### src/rtl/lotr_img_loader_if.sv
// Byte-stream ingress, word-write egress and load status of the image loader.
// The loader side uses the slave modport; the feeding environment uses master.
interface lotr_img_loader_if #(
    parameter int ADDR_W = 32
);
    logic              ByteValidQnnnH;
    logic [7:0]        ByteDataQnnnH;
    logic              ByteReadyQnnnH;
    logic              MemWrEnQnnnH;
    logic [ADDR_W-1:0] MemWrAddrQnnnH;
    logic [31:0]       MemWrDataQnnnH;
    logic              MemWrReadyQnnnH;
    logic              CoreRstQnnnH;
    logic              LoadDoneQnnnH;
    logic              LoadErrQnnnH;

    modport master (
        output ByteValidQnnnH, ByteDataQnnnH, MemWrReadyQnnnH,
        input  ByteReadyQnnnH, MemWrEnQnnnH, MemWrAddrQnnnH,
        input  MemWrDataQnnnH, CoreRstQnnnH, LoadDoneQnnnH, LoadErrQnnnH
    );

    modport slave (
        input  ByteValidQnnnH, ByteDataQnnnH, MemWrReadyQnnnH,
        output ByteReadyQnnnH, MemWrEnQnnnH, MemWrAddrQnnnH,
        output MemWrDataQnnnH, CoreRstQnnnH, LoadDoneQnnnH, LoadErrQnnnH
    );
endinterface

### src/rtl/lotr_img_loader.sv
// Streams a record-based boot image into tile memory, holding the cores in reset.
// Optional per-record checksum byte: define LOTR_LOADER_CHKSUM_EN.
module lotr_img_loader #(
    parameter int ADDR_W = 32
) (
    input logic              QClk,
    input logic              RstQnnnH,
    lotr_img_loader_if.slave bus
);

    typedef enum logic [2:0] {
        HDR_ADDR,
        HDR_CNT,
        DATA,
        WRITE,
        DONE,
        ERR
`ifdef LOTR_LOADER_CHKSUM_EN
        , CHK
`endif
    } state_t;

    state_t            state;
    logic [1:0]        idx;
    logic [23:0]       shReg;
    logic [15:0]       wordCnt;
    logic              byteReady;
    logic              wrEn;
    logic [ADDR_W-1:0] wrAddr;
    logic [31:0]       wrData;
    logic              coreRst;
    logic              loadDone;
    logic              loadErr;
    logic              take;
    logic [7:0]        byteIn;
`ifdef LOTR_LOADER_CHKSUM_EN
    logic [7:0]        sum;
    logic              isEnd;
`endif

    assign take   = byteReady & bus.ByteValidQnnnH;
    assign byteIn = bus.ByteDataQnnnH;

    assign bus.ByteReadyQnnnH = byteReady;
    assign bus.MemWrEnQnnnH   = wrEn;
    assign bus.MemWrAddrQnnnH = wrAddr;
    assign bus.MemWrDataQnnnH = wrData;
    assign bus.CoreRstQnnnH   = coreRst;
    assign bus.LoadDoneQnnnH  = loadDone;
    assign bus.LoadErrQnnnH   = loadErr;

    // Bytes shift in from the top so shReg holds {b2,b1,b0} after three bytes.
    always_ff @(posedge QClk or posedge RstQnnnH) begin
        if (RstQnnnH) begin
            state     <= HDR_ADDR;
            idx       <= '0;
            shReg     <= '0;
            wordCnt   <= '0;
            byteReady <= 1'b0;
            wrEn      <= 1'b0;
            wrAddr    <= '0;
            wrData    <= '0;
            coreRst   <= 1'b1;
            loadDone  <= 1'b0;
            loadErr   <= 1'b0;
`ifdef LOTR_LOADER_CHKSUM_EN
            sum       <= '0;
            isEnd     <= 1'b0;
`endif
        end else begin
`ifdef LOTR_LOADER_CHKSUM_EN
            if (take) sum <= 8'(sum + byteIn);
`endif
            unique case (state)
                HDR_ADDR: begin
                    byteReady <= 1'b1;
                    if (take) begin
                        shReg <= {byteIn, shReg[23:8]};
                        idx   <= idx + 2'd1;
                        if (idx == 2'd3) begin
                            if (shReg[1:0] != 2'b00) begin
                                state     <= ERR;
                                byteReady <= 1'b0;
                                loadErr   <= 1'b1;
                            end else begin
                                wrAddr <= ADDR_W'({byteIn, shReg});
                                state  <= HDR_CNT;
                            end
                        end
                    end
                end
                HDR_CNT: begin
                    byteReady <= 1'b1;
                    if (take) begin
                        shReg <= {byteIn, shReg[23:8]};
                        idx   <= (idx == 2'd1) ? 2'd0 : 2'd1;
                        if (idx == 2'd1) begin
                            wordCnt <= {byteIn, shReg[23:16]};
                            if ({byteIn, shReg[23:16]} == 16'd0) begin
`ifdef LOTR_LOADER_CHKSUM_EN
                                state <= CHK;
                                isEnd <= 1'b1;
`else
                                state     <= DONE;
                                byteReady <= 1'b0;
                                loadDone  <= 1'b1;
                                coreRst   <= 1'b0;
`endif
                            end else begin
                                state <= DATA;
                            end
                        end
                    end
                end
                DATA: begin
                    byteReady <= 1'b1;
                    if (take) begin
                        shReg <= {byteIn, shReg[23:8]};
                        idx   <= idx + 2'd1;
                        if (idx == 2'd3) begin
                            wrData    <= {byteIn, shReg};
                            wrEn      <= 1'b1;
                            byteReady <= 1'b0;
                            state     <= WRITE;
                        end
                    end
                end
                WRITE: begin
                    if (bus.MemWrReadyQnnnH) begin
                        wrEn      <= 1'b0;
                        wrAddr    <= wrAddr + ADDR_W'(4);
                        wordCnt   <= wordCnt - 16'd1;
                        byteReady <= 1'b1;
                        if (wordCnt == 16'd1) begin
`ifdef LOTR_LOADER_CHKSUM_EN
                            state <= CHK;
                            isEnd <= 1'b0;
`else
                            state <= HDR_ADDR;
`endif
                        end else begin
                            state <= DATA;
                        end
                    end
                end
`ifdef LOTR_LOADER_CHKSUM_EN
                CHK: begin
                    byteReady <= 1'b1;
                    if (take) begin
                        sum <= '0;
                        if (8'(sum + byteIn) != 8'd0) begin
                            state     <= ERR;
                            byteReady <= 1'b0;
                            loadErr   <= 1'b1;
                        end else if (isEnd) begin
                            state     <= DONE;
                            byteReady <= 1'b0;
                            loadDone  <= 1'b1;
                            coreRst   <= 1'b0;
                        end else begin
                            state <= HDR_ADDR;
                        end
                    end
                end
`endif
                default: ;
            endcase
        end
    end

endmodule

### src/flat_wrapper.sv
// flat-port wrapper written by rule: the top's interface ports become plain ports
module lotr_img_loader_flat 
#(
    parameter int ADDR_W = 32
)
  (QClk, RstQnnnH, bus_ByteValidQnnnH, bus_ByteDataQnnnH, bus_MemWrReadyQnnnH, bus_ByteReadyQnnnH, bus_MemWrEnQnnnH, bus_MemWrAddrQnnnH, bus_MemWrDataQnnnH, bus_CoreRstQnnnH, bus_LoadDoneQnnnH, bus_LoadErrQnnnH);
  lotr_img_loader_if #(.ADDR_W(ADDR_W)) bus_i ();
  input logic QClk;
  input logic RstQnnnH;
  input wire logic [$bits(bus_i.ByteValidQnnnH)-1:0] bus_ByteValidQnnnH;
  input wire logic [$bits(bus_i.ByteDataQnnnH)-1:0] bus_ByteDataQnnnH;
  input wire logic [$bits(bus_i.MemWrReadyQnnnH)-1:0] bus_MemWrReadyQnnnH;
  output wire logic [$bits(bus_i.ByteReadyQnnnH)-1:0] bus_ByteReadyQnnnH;
  output wire logic [$bits(bus_i.MemWrEnQnnnH)-1:0] bus_MemWrEnQnnnH;
  output wire logic [$bits(bus_i.MemWrAddrQnnnH)-1:0] bus_MemWrAddrQnnnH;
  output wire logic [$bits(bus_i.MemWrDataQnnnH)-1:0] bus_MemWrDataQnnnH;
  output wire logic [$bits(bus_i.CoreRstQnnnH)-1:0] bus_CoreRstQnnnH;
  output wire logic [$bits(bus_i.LoadDoneQnnnH)-1:0] bus_LoadDoneQnnnH;
  output wire logic [$bits(bus_i.LoadErrQnnnH)-1:0] bus_LoadErrQnnnH;
  assign bus_i.ByteValidQnnnH = bus_ByteValidQnnnH;
  assign bus_i.ByteDataQnnnH = bus_ByteDataQnnnH;
  assign bus_i.MemWrReadyQnnnH = bus_MemWrReadyQnnnH;
  assign bus_ByteReadyQnnnH = bus_i.ByteReadyQnnnH;
  assign bus_MemWrEnQnnnH = bus_i.MemWrEnQnnnH;
  assign bus_MemWrAddrQnnnH = bus_i.MemWrAddrQnnnH;
  assign bus_MemWrDataQnnnH = bus_i.MemWrDataQnnnH;
  assign bus_CoreRstQnnnH = bus_i.CoreRstQnnnH;
  assign bus_LoadDoneQnnnH = bus_i.LoadDoneQnnnH;
  assign bus_LoadErrQnnnH = bus_i.LoadErrQnnnH;
  lotr_img_loader #(.ADDR_W(ADDR_W)) u_core (.QClk(QClk), .RstQnnnH(RstQnnnH), .bus(bus_i));
endmodule
### config.mk
export PLATFORM = asap7
export DESIGN_NAME = lotr_img_loader_flat
export DESIGN_NICKNAME = d
export VERILOG_FILES = /design/src/rtl/lotr_img_loader_if.sv /design/src/rtl/lotr_img_loader.sv /design/src/flat_wrapper.sv
export SDC_FILE = /design/constraint.sdc
export NUM_CORES = 1
export LEC_CHECK = 0
export ABC_AREA = 1
export BUFFER_PORTS_ARGS = -buffer_cell BUFx2_ASAP7_75t_R
export CORE_MARGIN = 1.2
export CORE_UTILIZATION = 35
export CORNER = TC
export CTS_CLUSTER_DIAMETER = 30
export DETAILED_ROUTE_END_ITERATION = 7
export GPL_TIMING_DRIVEN = 1
export SLEW_MARGIN = 20
export SYNTH_ARGS = -nofsm -noshare
export SYNTH_HDL_FRONTEND = slang
export SYNTH_SLANG_ARGS = --single-unit
### constraint.sdc
# times in ps, capacitances in fF
create_clock -name QClk -period 731 [get_ports QClk]
set_input_delay 182.75 -clock QClk [delete_from_list [all_inputs] [get_ports QClk]]
set_output_delay 182.75 -clock QClk [all_outputs]
set_load 2 [all_outputs]
* Word level (Yosys, flattened, before mapping) *
Index checks and enable logic that the tools add are counted.

storage, ports and cells
  register bits = 114
  latch bits = 0
  memory bits (writable) = 0
  memory bits (read-only) = 0
  bits of input ports = 12
  output and inout port bits = 69
  word-level logic and storage cells = 88
  memories = 0

cells by class
  add/sub/neg operators = 3
  multiply operators = 0
  divide/modulo/power cells = 0
  $lt $le $gt $ge = 0
  equality and inequality tests = 15
  shift-type cells = 0
  multiplexer cells = 38
  bitwise operators = 1
  reduce and logical (&&, ||, !) cells = 20

operators with widths
  cell                     number
  $mux W32                 4
  $pmux W32 S2             1
  $mux W16                 3
  $add A32 B3 Y32 const B  1
  $pmux W16 S2             1
  $mux W3                  9
  $eq A16 B1 Y1 const B    1
  $logic_not A16 Y1        1
  $reduce_and A4 Y1        4
  $sub A16 B1 Y16 const B  1
  $ne A2 B1 Y1 const B     7
  $mux W1                  13
  $pmux W3 S4              1
  $reduce_bool A2 Y1       5
  $reduce_and A8 Y1        1
  $eq A3 B2 Y1 const B     2
  $mux W2                  3
  $reduce_and A3 Y1        2
  $reduce_and A5 Y1        1
  $ne A2 B2 Y1 const B     2
  $pmux W1 S4              1
  $pmux W2 S2              1
  $reduce_and A2 Y1        2
  $reduce_bool A4 Y1       1
  other kinds (9)          9

* Depth between registers and ports, before layout *
Gate-level depths: netlist of the first run.

  depth after elaboration = 5
  depth in mapped cells = 12
  depth with buffers taken out = 9

* Worst setup path after synthesis of the first run *
Ideal clock, no wire load.

  path type = input to register
  from = in bus_ByteValidQnnnH
  to = reg u_core.wrAddr[8], in the netlist u_core.bus.MemWrAddrQnnnH[8]
  setup time = 24.4 ps
  arrival = 351.9 ps
  data required time = 706.6 ps
  slack = 354.8 ps
  stages = 9
  buffers on the path = 2
  cells stage by stage = NAND2x1 > NOR2x1 > AOI21x1 > NOR2x1 > NAND2x1 > BUFx6f > BUFx12f > NAND2x1 > OAI21x1

on the way
  word-level cells in the longest chain between the ends = 3

ends and longest elaborated chain
  what                         line                    text
  start, declared              flat_wrapper.sv:10      input wire logic [$bits(bus_i.ByteValidQnnnH)-1:0] bus_ByteValidQnnnH;
  $and A1 B1 Y1                lotr_img_loader.sv:41   assign take = byteReady & bus.ByteValidQnnnH;
  $ne A2 B1 Y1 (no line)       --
  $reduce_and A5 Y1 (no line)  --
  end signal, assigned         lotr_img_loader.sv:86   wrAddr <= ADDR_W'({byteIn, shReg});
  end signal, assigned         lotr_img_loader.sv:131  wrAddr <= wrAddr + ADDR_W'(4);
  end, declared                lotr_img_loader.sv:29   logic [ADDR_W-1:0] wrAddr;

No other way between the ends.
A chain may end at the register's enable or synchronous reset.

* Worst setup path after layout of the first run *
  from = reg u_core.state[2]
  to = reg u_core.wrAddr[24], in the netlist u_core.bus.MemWrAddrQnnnH[24]

on the way
  word-level cells in the longest chain between the ends = 3
  elaborated cells on any way between the ends = 9
  classes of those cells = 5 x eq/ne; 1 x mux; 3 x reduce/logical

ends and longest elaborated chain
  what                                              line                   text
  start, declared                                   lotr_img_loader.sv:23  state_t state;
  start signal, assigned                            lotr_img_loader.sv:55  state <= HDR_ADDR;
  start signal, assigned                            lotr_img_loader.sv:82  state <= ERR;
  start signal, assigned                            lotr_img_loader.sv:87  state <= HDR_CNT;
  $eq A3 B2 Y1 or $logic_not A3 Y1 (tied branches)  lotr_img_loader.sv:74  unique case (state)
  $ne A2 B2 Y1 (no line) (tied with other cells)    --
  $reduce_and A5 Y1 (no line)                       --

Several ways; a longest one is shown, not always the timed one.

==> results.md, run 1 <==
- Largest net degree at the start of global routing: 66
- Synth area leader: DFFASRHQNx1
- Number of max-cap violations: 0
- Max incr delay on CP: approximately 94 ps
- Synth warn: 1
- Status: finished, final reports clean
- Port Buffers: 80
- Cell mode on critical path: NOR2x1
- Layout overhead on the synthesized area: 16.1%
- WP data required: about 800 ps
- Post-synthesis cell area: between 100 and 150 sq um
- Vias in the first global route: roughly 6,800
- Die width: around 20 microns
- Seq cells post-synth: ~110
- NumNets Final: 1,019
- Iter 0 DRT Violations: 147
- Final setup violation count: 0
- Fin Clk Skew: approximately 5.4 ps
- Cell variety after synth: 30
- Share of cells above drive strength 1: about a fifth
- Clock Latency Late Sink: roughly 84 ps
- Reg2reg path depth: 9
- Filler cells: ~1,500
- Worst relative slew slack: 30.8%
- Synth top area cells: DFFASRHQNx1 (41%), NOR2x1 (14%), NAND2x1 (8.2%), AO21x1 (6.6%), INVx1 (4.8%)
- GP Congestion: 0.533
- CTS tree: built
- Die height: 19.8 microns
- Final min period: ~460 ps
- Setup CP Type: reg2reg
- Final Max Tran Viols: 0
- Worst VDD drop: between 1 and 1.5 mV
- Slowest cell on crit path: DFFASRHQNx1
- N_diodes: 0
- CP arrival: 527 ps
- Tightest Pin Transition: approximately 220 ps
- Routed Wire Length: 2.34 mm
- Synth Flop Type: DFFASRHQNx1
- Initial core utilization: between 30% and 40%
- DR vias: ~7,500
- Max clock buf depth: 2
- Hold path depth: 1
- Setup Total Neg Slack: 0 ps
- H-tree Lvls: 4
- Period utilisation layout: a little under two thirds
- Die area: a little under 400 sq um
- Leak pwr: between 100 and 150 nW
- CP Cell Sequence: INVx3, NOR2x2, NAND2x2, NOR2x1, NOR2x1, NAND2x1, BUFx3, NOR2x1, AOI21x1
- DR WL/cell: around 2.0 microns
- DRC: 0
- Final hold vios: 0
- Worst hold path type: reg2reg
- Gr ovfl total: 0
- Final setup margin: around 270 ps
- Mapped Avg Cell Area: ~0.13 sq um
- Async SR Flop Fraction: 100%
- Detail Placement HPWL: between 1.5 and 2 mm
- Count leader, synth: NOR2x1
- Rows: 63
- Worst Setup Start Kind: flip-flop
- Cts hold-fix bufs: 0
- Min Hold Slack: 56.9 ps
- Core ar.: roughly 290 sq um
- CP Capture Type: flip-flop
- Setup repair after global routing missed its margin: false
- DR pass1 iterations: 2
- DP Worst Slack: between 200 and 250 ps
- GRT Total Usage: ~7.4%
- Synth top cells by count: NOR2x1 (173), INVx1 (117), DFFASRHQNx1 (114), NAND2x1 (99), AO21x1 (80)
- # resized after CTS: 0
- Final Util: approximately two fifths
- Fmax: 2150 MHz
- Synth Instances: between 800 and 900
- Pwr/cell area: 2860 nW/um^2
- Io pins: 81
- DRT antenna net count: 0
- Seq/Total Area, Yosys: approximately two fifths
- Drt via density: 6.52
- Flop-to-flop setup slack: approximately 270 ps
- Root buf cell: BUFx4
- Setup bufs post-CTS: 0
- CTS sink count: between 100 and 150
- CTS Buf Count: 17
- CP Max Fanout: 29
- Global-route wire length before repair: between 3 and 4 mm
- Synth top area share: 40.7%
- Reg clk slew, reported paths: 14 ps
-- sequential cells by signal (all words and copies together), names as in the netlist --
signal and flops:
u_core.shReg 24, u_core.state 3, u_core.bus.CoreRstQnnnH 1, u_core.wordCnt 16, u_core.idx 2, u_core.bus.MemWrDataQnnnH 32
u_core.bus.LoadErrQnnnH 1, u_core.bus.LoadDoneQnnnH 1, u_core.bus.MemWrEnQnnnH 1, u_core.bus.ByteReadyQnnnH 1, u_core.bus.MemWrAddrQnnnH 32
-- area by class of cell --
class,count,area [sq um],area share (%)
multi-input combinational,552,54.7,44.4
sequential,114,43.2,35.1
timing repair buffer,86,6.42,5.20
inverter,122,5.47,4.44
tie,114,4.99,4.05
clock buffer,23,4.17,3.38
tap,126,3.67,2.98
clock inverter,7,0.612,0.497
-- report_power, final --
| group | internal (mW) | leakage, nW | switching [mW] |
|---|---|---|---|
| clock network | 0.120 | 6.80 | 0.0811 |
| logic | 0.00189 | 73.7 | 0.0106 |
| registers | 0.139 | 21.1 | 0 |
| total | 0.260 | 102 | 0.0917 |
-- cells in the final DEF (no fill, tap or decap), types with 9 or more instances in the layout --
cell | Yosys | final
AND2x2 | 27 | 27
AND3x1 | 10 | 10
AO21x1 | 80 | 80
AOI21x1 | 43 | 43
BUFx10 | 0 | 18
BUFx2 | 21 | 83
DFFASRHQNx1 | 114 | 114
INVx1 | 117 | 116
NAND2x1 | 99 | 99
NAND3x1 | 16 | 16
NOR2x1 | 173 | 173
NOR3x1 | 9 | 9
OA21x2 | 19 | 19
OAI21x1 | 36 | 36
TIEHIx1 | 1 | 114
XOR2x2 | 14 | 14
-- worst max-delay path, delay by kind of cell (launching register included) --
kind,cells,cell delay (ps)
flops,1,94
simple gates,6,238
buf+inv,2,85
compound gates,1,14
-- through the flow --
stage	instance area (sq um)	total power [mW]	instances
finish	123	0.352	1144
CTS	123	0.354	1144
floorplan	111	0.152	932
global placement	118	0.154	1114
global route	123	0.362	1144
detailed placement	118	0.154	1114
-- routing by layer --
layer	share of wire (%)	up-vias	GRT usage, %	routed length (microns)
M6	0	0	0	0
M2	45	4232	18.9	1040
M3	45	370	13.7	1060
M5	1.7	0	1.11	39
M4	8.2	49	2.44	191
M7	0	-	0	0
M1	-	2811	-	-
-- cell families after synthesis --
family	share of synthesized area, %
XOR/XNOR	2.57
buffers and inverters	7.74
flip-flops	40.7
AND/OR/NAND/NOR	31.3
AO/OA/AOI/OAI	17.7
other	0.0412
-- worst paths after layout --
kind                                                           from                                   endpoint
worst max-delay path                    u_core.state[2]$_DFFE_PP0P_  u_core.bus.MemWrAddrQnnnH[24]$_DFFE_PP0P_
worst min-delay path            u_core.bus.CoreRstQnnnH$_DFFE_PP1P_        u_core.bus.CoreRstQnnnH$_DFFE_PP1P_
worst max register to register          u_core.state[2]$_DFFE_PP0P_  u_core.bus.MemWrAddrQnnnH[24]$_DFFE_PP0P_
worst min register to register  u_core.bus.CoreRstQnnnH$_DFFE_PP1P_        u_core.bus.CoreRstQnnnH$_DFFE_PP1P_
max in group asynchronous                                  RstQnnnH  u_core.bus.MemWrDataQnnnH[27]$_DFFE_PP0P_
min in group asynchronous                                  RstQnnnH  u_core.bus.MemWrAddrQnnnH[31]$_DFFE_PP0P_
No activity file was read; power rests on OpenSTA's default activity.
==> run 2, diff against run 1 <==
ABC_AREA = 0   (was 1)
clock period = 440 ps   (was 731 ps; I/O delays follow)
==> results.md, run 2 <==
- Seq cells post-synth: between 100 and 150
- Drt via density: between 7 and 8
- CTS sink count: between 100 and 150
- CP Max Fanout: 19
- Final hold vios: 0
- Routed Wire Length: approximately 2.2 mm
- CP Cell Sequence: INVx1, AND3x1, AO21x1, OA21x2, OA211x2
- DR vias: 6,968
- Setup CP Type: reg2reg
- Fin Clk Skew: approximately 9.0 ps
- Max clock buf depth: 2
- # resized after CTS: 0
- Cts hold-fix bufs: 0
- Final setup violation count: 0
- Async SR Flop Fraction: 100%
- Global-route wire length before repair: approximately 3.4 mm
- Cell variety after synth: 32
- NumNets Final: between 800 and 900
- Worst VDD drop: between 4 and 5 mV
- Port Buffers: 80
- DR WL/cell: around 2.2 microns
- DRC: 0
- Synth top area cells: DFFASRHQNx1 (46%), OA21x2 (8.6%), NAND2x1 (6.1%), AO21x1 (4.4%), INVx1 (4.3%)
- N_diodes: 0
- Largest net degree at the start of global routing: 54
- Synth warn: 1
- DR pass1 iterations: 4
- Iter 0 DRT Violations: 248
- Max incr delay on CP: slightly below 100 ps
- Post-synthesis cell area: about 93 sq um
- GP Congestion: 0.571
- Cell family with most CP delay: compound AO/OA/AOI/OAI gates
- Synth area leader: DFFASRHQNx1
- Synth top area share: 46.2%
- Initial core utilization: around 36%
- WP data required: a little over 500 ps
- Reg clk slew, reported paths: approximately 15 ps
- Die width: 18.7 microns
- Setup repair after global routing missed its margin: false
- Sequential cell area: roughly 43 sq um
- Io pins: between 80 and 90
- Leak pwr: approximately 77 nW
- CTS tree: built
- Worst hold path type: in2async
- Pwr/cell area: roughly 15,000 nW/um^2
- DRT antenna net count: 0
- Seq/Total Area, Yosys: a little under half
- CP arrival: roughly 440 ps
- Synth top cells by count: DFFASRHQNx1 (114), INVx1 (92), OA21x2 (79), NAND2x1 (65), AO21x1 (47)
- Rows: 59
- Most frequent cells in the layout: DFFASRHQNx1 (114), TIEHIx1 (114), INVx1 (91)
- Setup bufs post-CTS: 0
- Core ar.: ~260 sq um
- Layout overhead on the synthesized area: 18.4%
- Final min period: approximately 370 ps
- Filler cells: about 1,400
- Worst relative slew slack: 46.8%
- Count leader, synth: DFFASRHQNx1
- CTS Buf Count: 17
- Setup Total Neg Slack: 0 ps
- Die height: 18.7 microns
- Clock Latency Late Sink: 86 ps
- Min Hold Slack: ~46 ps
- Number of max-cap violations: 0
- Tightest Pin Transition: approximately 170 ps
- Status: finished, final reports clean
- Share of cells above drive strength 1: approximately 29%
- CP Buf/Inv Count: 1
- Area of the multi-input gates: between 40 and 50 sq um
- Synth Instances: 670
- H-tree Lvls: 4
- Vias in the first global route: 6,253
- Worst Setup Start Kind: flip-flop
- Fmax: around 2700 MHz
- Final Max Tran Viols: 0
- Die area: ~350 sq um
- Root buf cell: BUFx4
- Period utilisation layout: 84.5%
- Synth Flop Type: DFFASRHQNx1
- Gr ovfl total: 0
- Detail Placement HPWL: approximately 1.6 mm
- GRT Total Usage: ~7.7%
- Slowest cell on crit path: DFFASRHQNx1
- CP Capture Type: flip-flop
- Mapped Avg Cell Area: 0.140 sq um
[run 2: cell types whose count changed after synthesis, moves of 19 or more]
cell	previous run	this run
INVx1	117	92
OAI21x1	36	17
AO21x1	80	47
OR4x1	2	22
NOR2x1	173	9
NAND2x1	99	65
OA21x2	19	79
[run 2: path summary, 6_finish.rpt]
check / startpoint / to / slack [ps] / depth (start not counted)
worst max-delay path: u_core.state[0]$_DFFE_PP0P_ / u_core.wordCnt[6]$_DFFE_PP0P_ / 68 / 5
worst max register to register: u_core.state[0]$_DFFE_PP0P_ / u_core.wordCnt[6]$_DFFE_PP0P_ / 68 / 5
worst min register to register: u_core.bus.CoreRstQnnnH$_DFFE_PP1P_ / u_core.bus.CoreRstQnnnH$_DFFE_PP1P_ / 55 / 1
worst min-delay path: RstQnnnH / u_core.bus.MemWrDataQnnnH[10]$_DFFE_PP0P_ / 46 / 2
max in group asynchronous: RstQnnnH / u_core.wordCnt[9]$_DFFE_PP0P_ / 290 / 3
min in group QClk: bus_ByteDataQnnnH[1] / u_core.shReg[17]$_DFFE_PP0P_ / 53 / 2
[run 2: kinds of logic after synthesis]
kind of cell	count (synthesis)	share of synthesized area, %
flip-flops	114	46.2
buffers and inverters	135	7.72
other	1	0.0468
AND/OR/NAND/NOR	200	19.8
AO/OA/AOI/OAI	220	26.2
[run 2: final cells by class]
| class | instances | share of cell area (%) |
|---|---|---|
| clock buffer | 18 | 3.23 |
| clock inverter | 14 | 1.17 |
| inverter | 92 | 3.66 |
| multi-input combinational | 420 | 38.9 |
| sequential | 114 | 39.1 |
| tap | 118 | 3.11 |
| tie | 114 | 4.51 |
| timing repair buffer | 91 | 6.40 |
[run 2: stage by stage]
stage / worst slack [ps] / util [%] / std cells / power, mW / cell area (sq um)
2_1_floorplan: 112 / - / 783 / 1.19 / 98.4
3_3_place_gp: 81.7 / 40.9 / 949 / 1.36 / 106
3_5_place_dp: 77.6 / 40.9 / 949 / 1.36 / 106
4_1_cts: 75.3 / 42.7 / 981 / 1.69 / 111
5_1_grt: 62.8 / 42.7 / 981 / 1.75 / 111
6_report: 68.2 / 42.7 / 981 / 1.69 / 111
[run 2: power by group]
group          internal (mW)  switching, mW
Combinational          0.331          0.373
Sequential             0.491          0.157
Clock                  0.185          0.150
[run 2: layer usage]
layer | up-vias | wire length, microns | GRT usage (%) | part of all wire [%]
M4 | 61 | 179 | 2.00 | 8.1
M7 | - | 0 | 0 | 0
M1 | 2565 | - | - | -
M5 | 0 | 65 | 1.94 | 3.0
M6 | 0 | 0 | 0 | 0
M3 | 370 | 1040 | 14.9 | 47
M2 | 3972 | 914 | 19.2 | 42
==> run 3, diff against run 2 <==
clock period = 360 ps   (was 440 ps; I/O delays follow)
==> results.md, run 3 (same netlist as run 2, synthesis figures left out) <==
- Flop-to-flop setup slack: 30 ps
- Detail Placement HPWL: between 1.5 and 2 mm
- Max clock buf depth: 2
- Reg clk slew, reported paths: 14 ps
- M4 wire length: 180 microns
- H-tree Lvls: 4
- DRT antenna net count: 0
- Io pins: 81
- DR pass1 iterations: 4
- Worst VDD drop: between 6 and 7 mV
- Worst hold path type: in2reg
- Number of max-cap violations: 0
- Filler cells: around 1,400
- Die area: around 350 sq um
- Vias in the first global route: between 6,000 and 7,000
- Pwr/cell area: between 15,000 and 20,000 nW/um^2
- Core ar.: roughly 260 sq um
- Tightest Pin Transition: between 150 and 200 ps
- Final Max Tran Viols: 0
- GP Congestion: 0.572
- Final hold vios: 0
- N_diodes: 0
- Share of cells above drive strength 1: 29.9%
- Cts hold-fix bufs: 0
- Final setup violation count: 0
- Layout overhead on the synthesized area: 20.9%
- M2 Routed Length: about 910 microns
- Routed Wire Length: approximately 2.2 mm
- Root buf cell: BUFx4
- M3 wire length: 1.06 mm
- Status: finished, final reports clean
- Setup Total Neg Slack: 0 ps
- DR vias: 7,103
- CP Max Fanout: 11
- Global-route wire length before repair: about 3.4 mm
- Area of the multi-input gates: 43.0 sq um
- CTS Buf Count: 17
- Drt via density: around 7
- Rows: 59
- Setup bufs post-CTS: 0
- Sequential cell area: approximately 43 sq um
- Die width: 18.7 microns
- Fin Clk Skew: slightly below 5 ps
- Final min period: approximately 330 ps
- Die height: between 15 and 20 microns
- Largest net degree at the start of global routing: 54
- WP data required: about 420 ps
- Gr ovfl total: 0
- # resized after CTS: 0
- CTS sink count: 114
- Leak pwr: approximately 80 nW
- Cells after DPL: approximately 970
- Worst Setup Start Kind: flip-flop
- Post-Layout Cell Count: about 1,000
- Setup CP Type: reg2reg
- Most frequent cells in the layout: DFFASRHQNx1 (114), TIEHIx1 (114), INVx1 (91)
- CP arrival: slightly below 400 ps
- Fmax: roughly 3000 MHz
- Period utilisation layout: between 90% and 100%
- CP Capture Type: flip-flop
- CTS tree: built
- Setup repair after global routing missed its margin: false
- GRT Total Usage: a little under 8%
- Worst relative slew slack: a little over half
- DR WL/cell: 2.21 microns
- Port Buffers: 80
- Iter 0 DRT Violations: 201
- Initial core utilization: a little over a third
- Clock Latency Late Sink: 83 ps
- NumNets Final: 879
- DRC: 0
run 3: power breakdown:
group	leakage [nW]	internal [mW]	switching (mW)
combinational	51.6	0.431	0.488
clock	7.92	0.292	0.161
sequential	21.1	0.600	0.166
total	80.7	1.32	0.814
run 3: critical path, cell delays in order, from the launching register on:
cell         delay [ps]
DFFASRHQNx1          85
INVx1                41
AND3x1               43
AO21x1               57
BUFx6f               37
AND3x1               27
OR3x1                17
run 3: path summary, 6_finish.rpt:
path	depth (start not counted)	to	startpoint
worst max-delay path	6	u_core.wordCnt[13]$_DFFE_PP0P_	u_core.state[0]$_DFFE_PP0P_
worst min-delay path	2	u_core.shReg[17]$_DFFE_PP0P_	bus_ByteDataQnnnH[1]
max in group asynchronous	3	u_core.bus.MemWrDataQnnnH[19]$_DFFE_PP0P_	RstQnnnH
worst max register to register	6	u_core.wordCnt[13]$_DFFE_PP0P_	u_core.state[0]$_DFFE_PP0P_
min in group asynchronous	2	u_core.bus.MemWrDataQnnnH[3]$_DFFE_PP0P_	RstQnnnH
worst min register to register	1	u_core.bus.CoreRstQnnnH$_DFFE_PP1P_	u_core.bus.CoreRstQnnnH$_DFFE_PP1P_
run 3: metrics by stage:
stage          total power [mW]  hold WS (ps)  worst slack (ps)  utilization, %  instance area [sq um]
2_1_floorplan              1.46          53.6              45.3               -                   98.4
6_report                   2.14          35.5              29.5            43.7                    113
3_3_place_gp               1.69          55.8              38.4            41.5                    108
5_1_grt                    2.22          31.0              20.0            43.7                    113
3_5_place_dp               1.69          55.9              36.3            41.5                    108
4_1_cts                    2.15          32.8              33.3            43.7                    113
run 3: final cells by class:
cell class                 instances  area share (%)
timing repair buffer             108            7.84
tie                              114            4.41
inverter                          92            3.59
clock buffer                      27            4.50
tap                              118            3.04
sequential                       114            38.2
multi-input combinational        420            38.0
clock inverter                     5           0.348
run 3: routing by layer:
layer / global-route usage (%) / vias up / share of wire (%)
M1: - / 2599 / -
M2: 19.1 / 4042 / 41
M3: 15.0 / 402 / 48
M4: 1.79 / 60 / 8.2
M5: 2.17 / 0 / 2.7
M6: 0 / 0 / 0
M7: 0 / - / 0
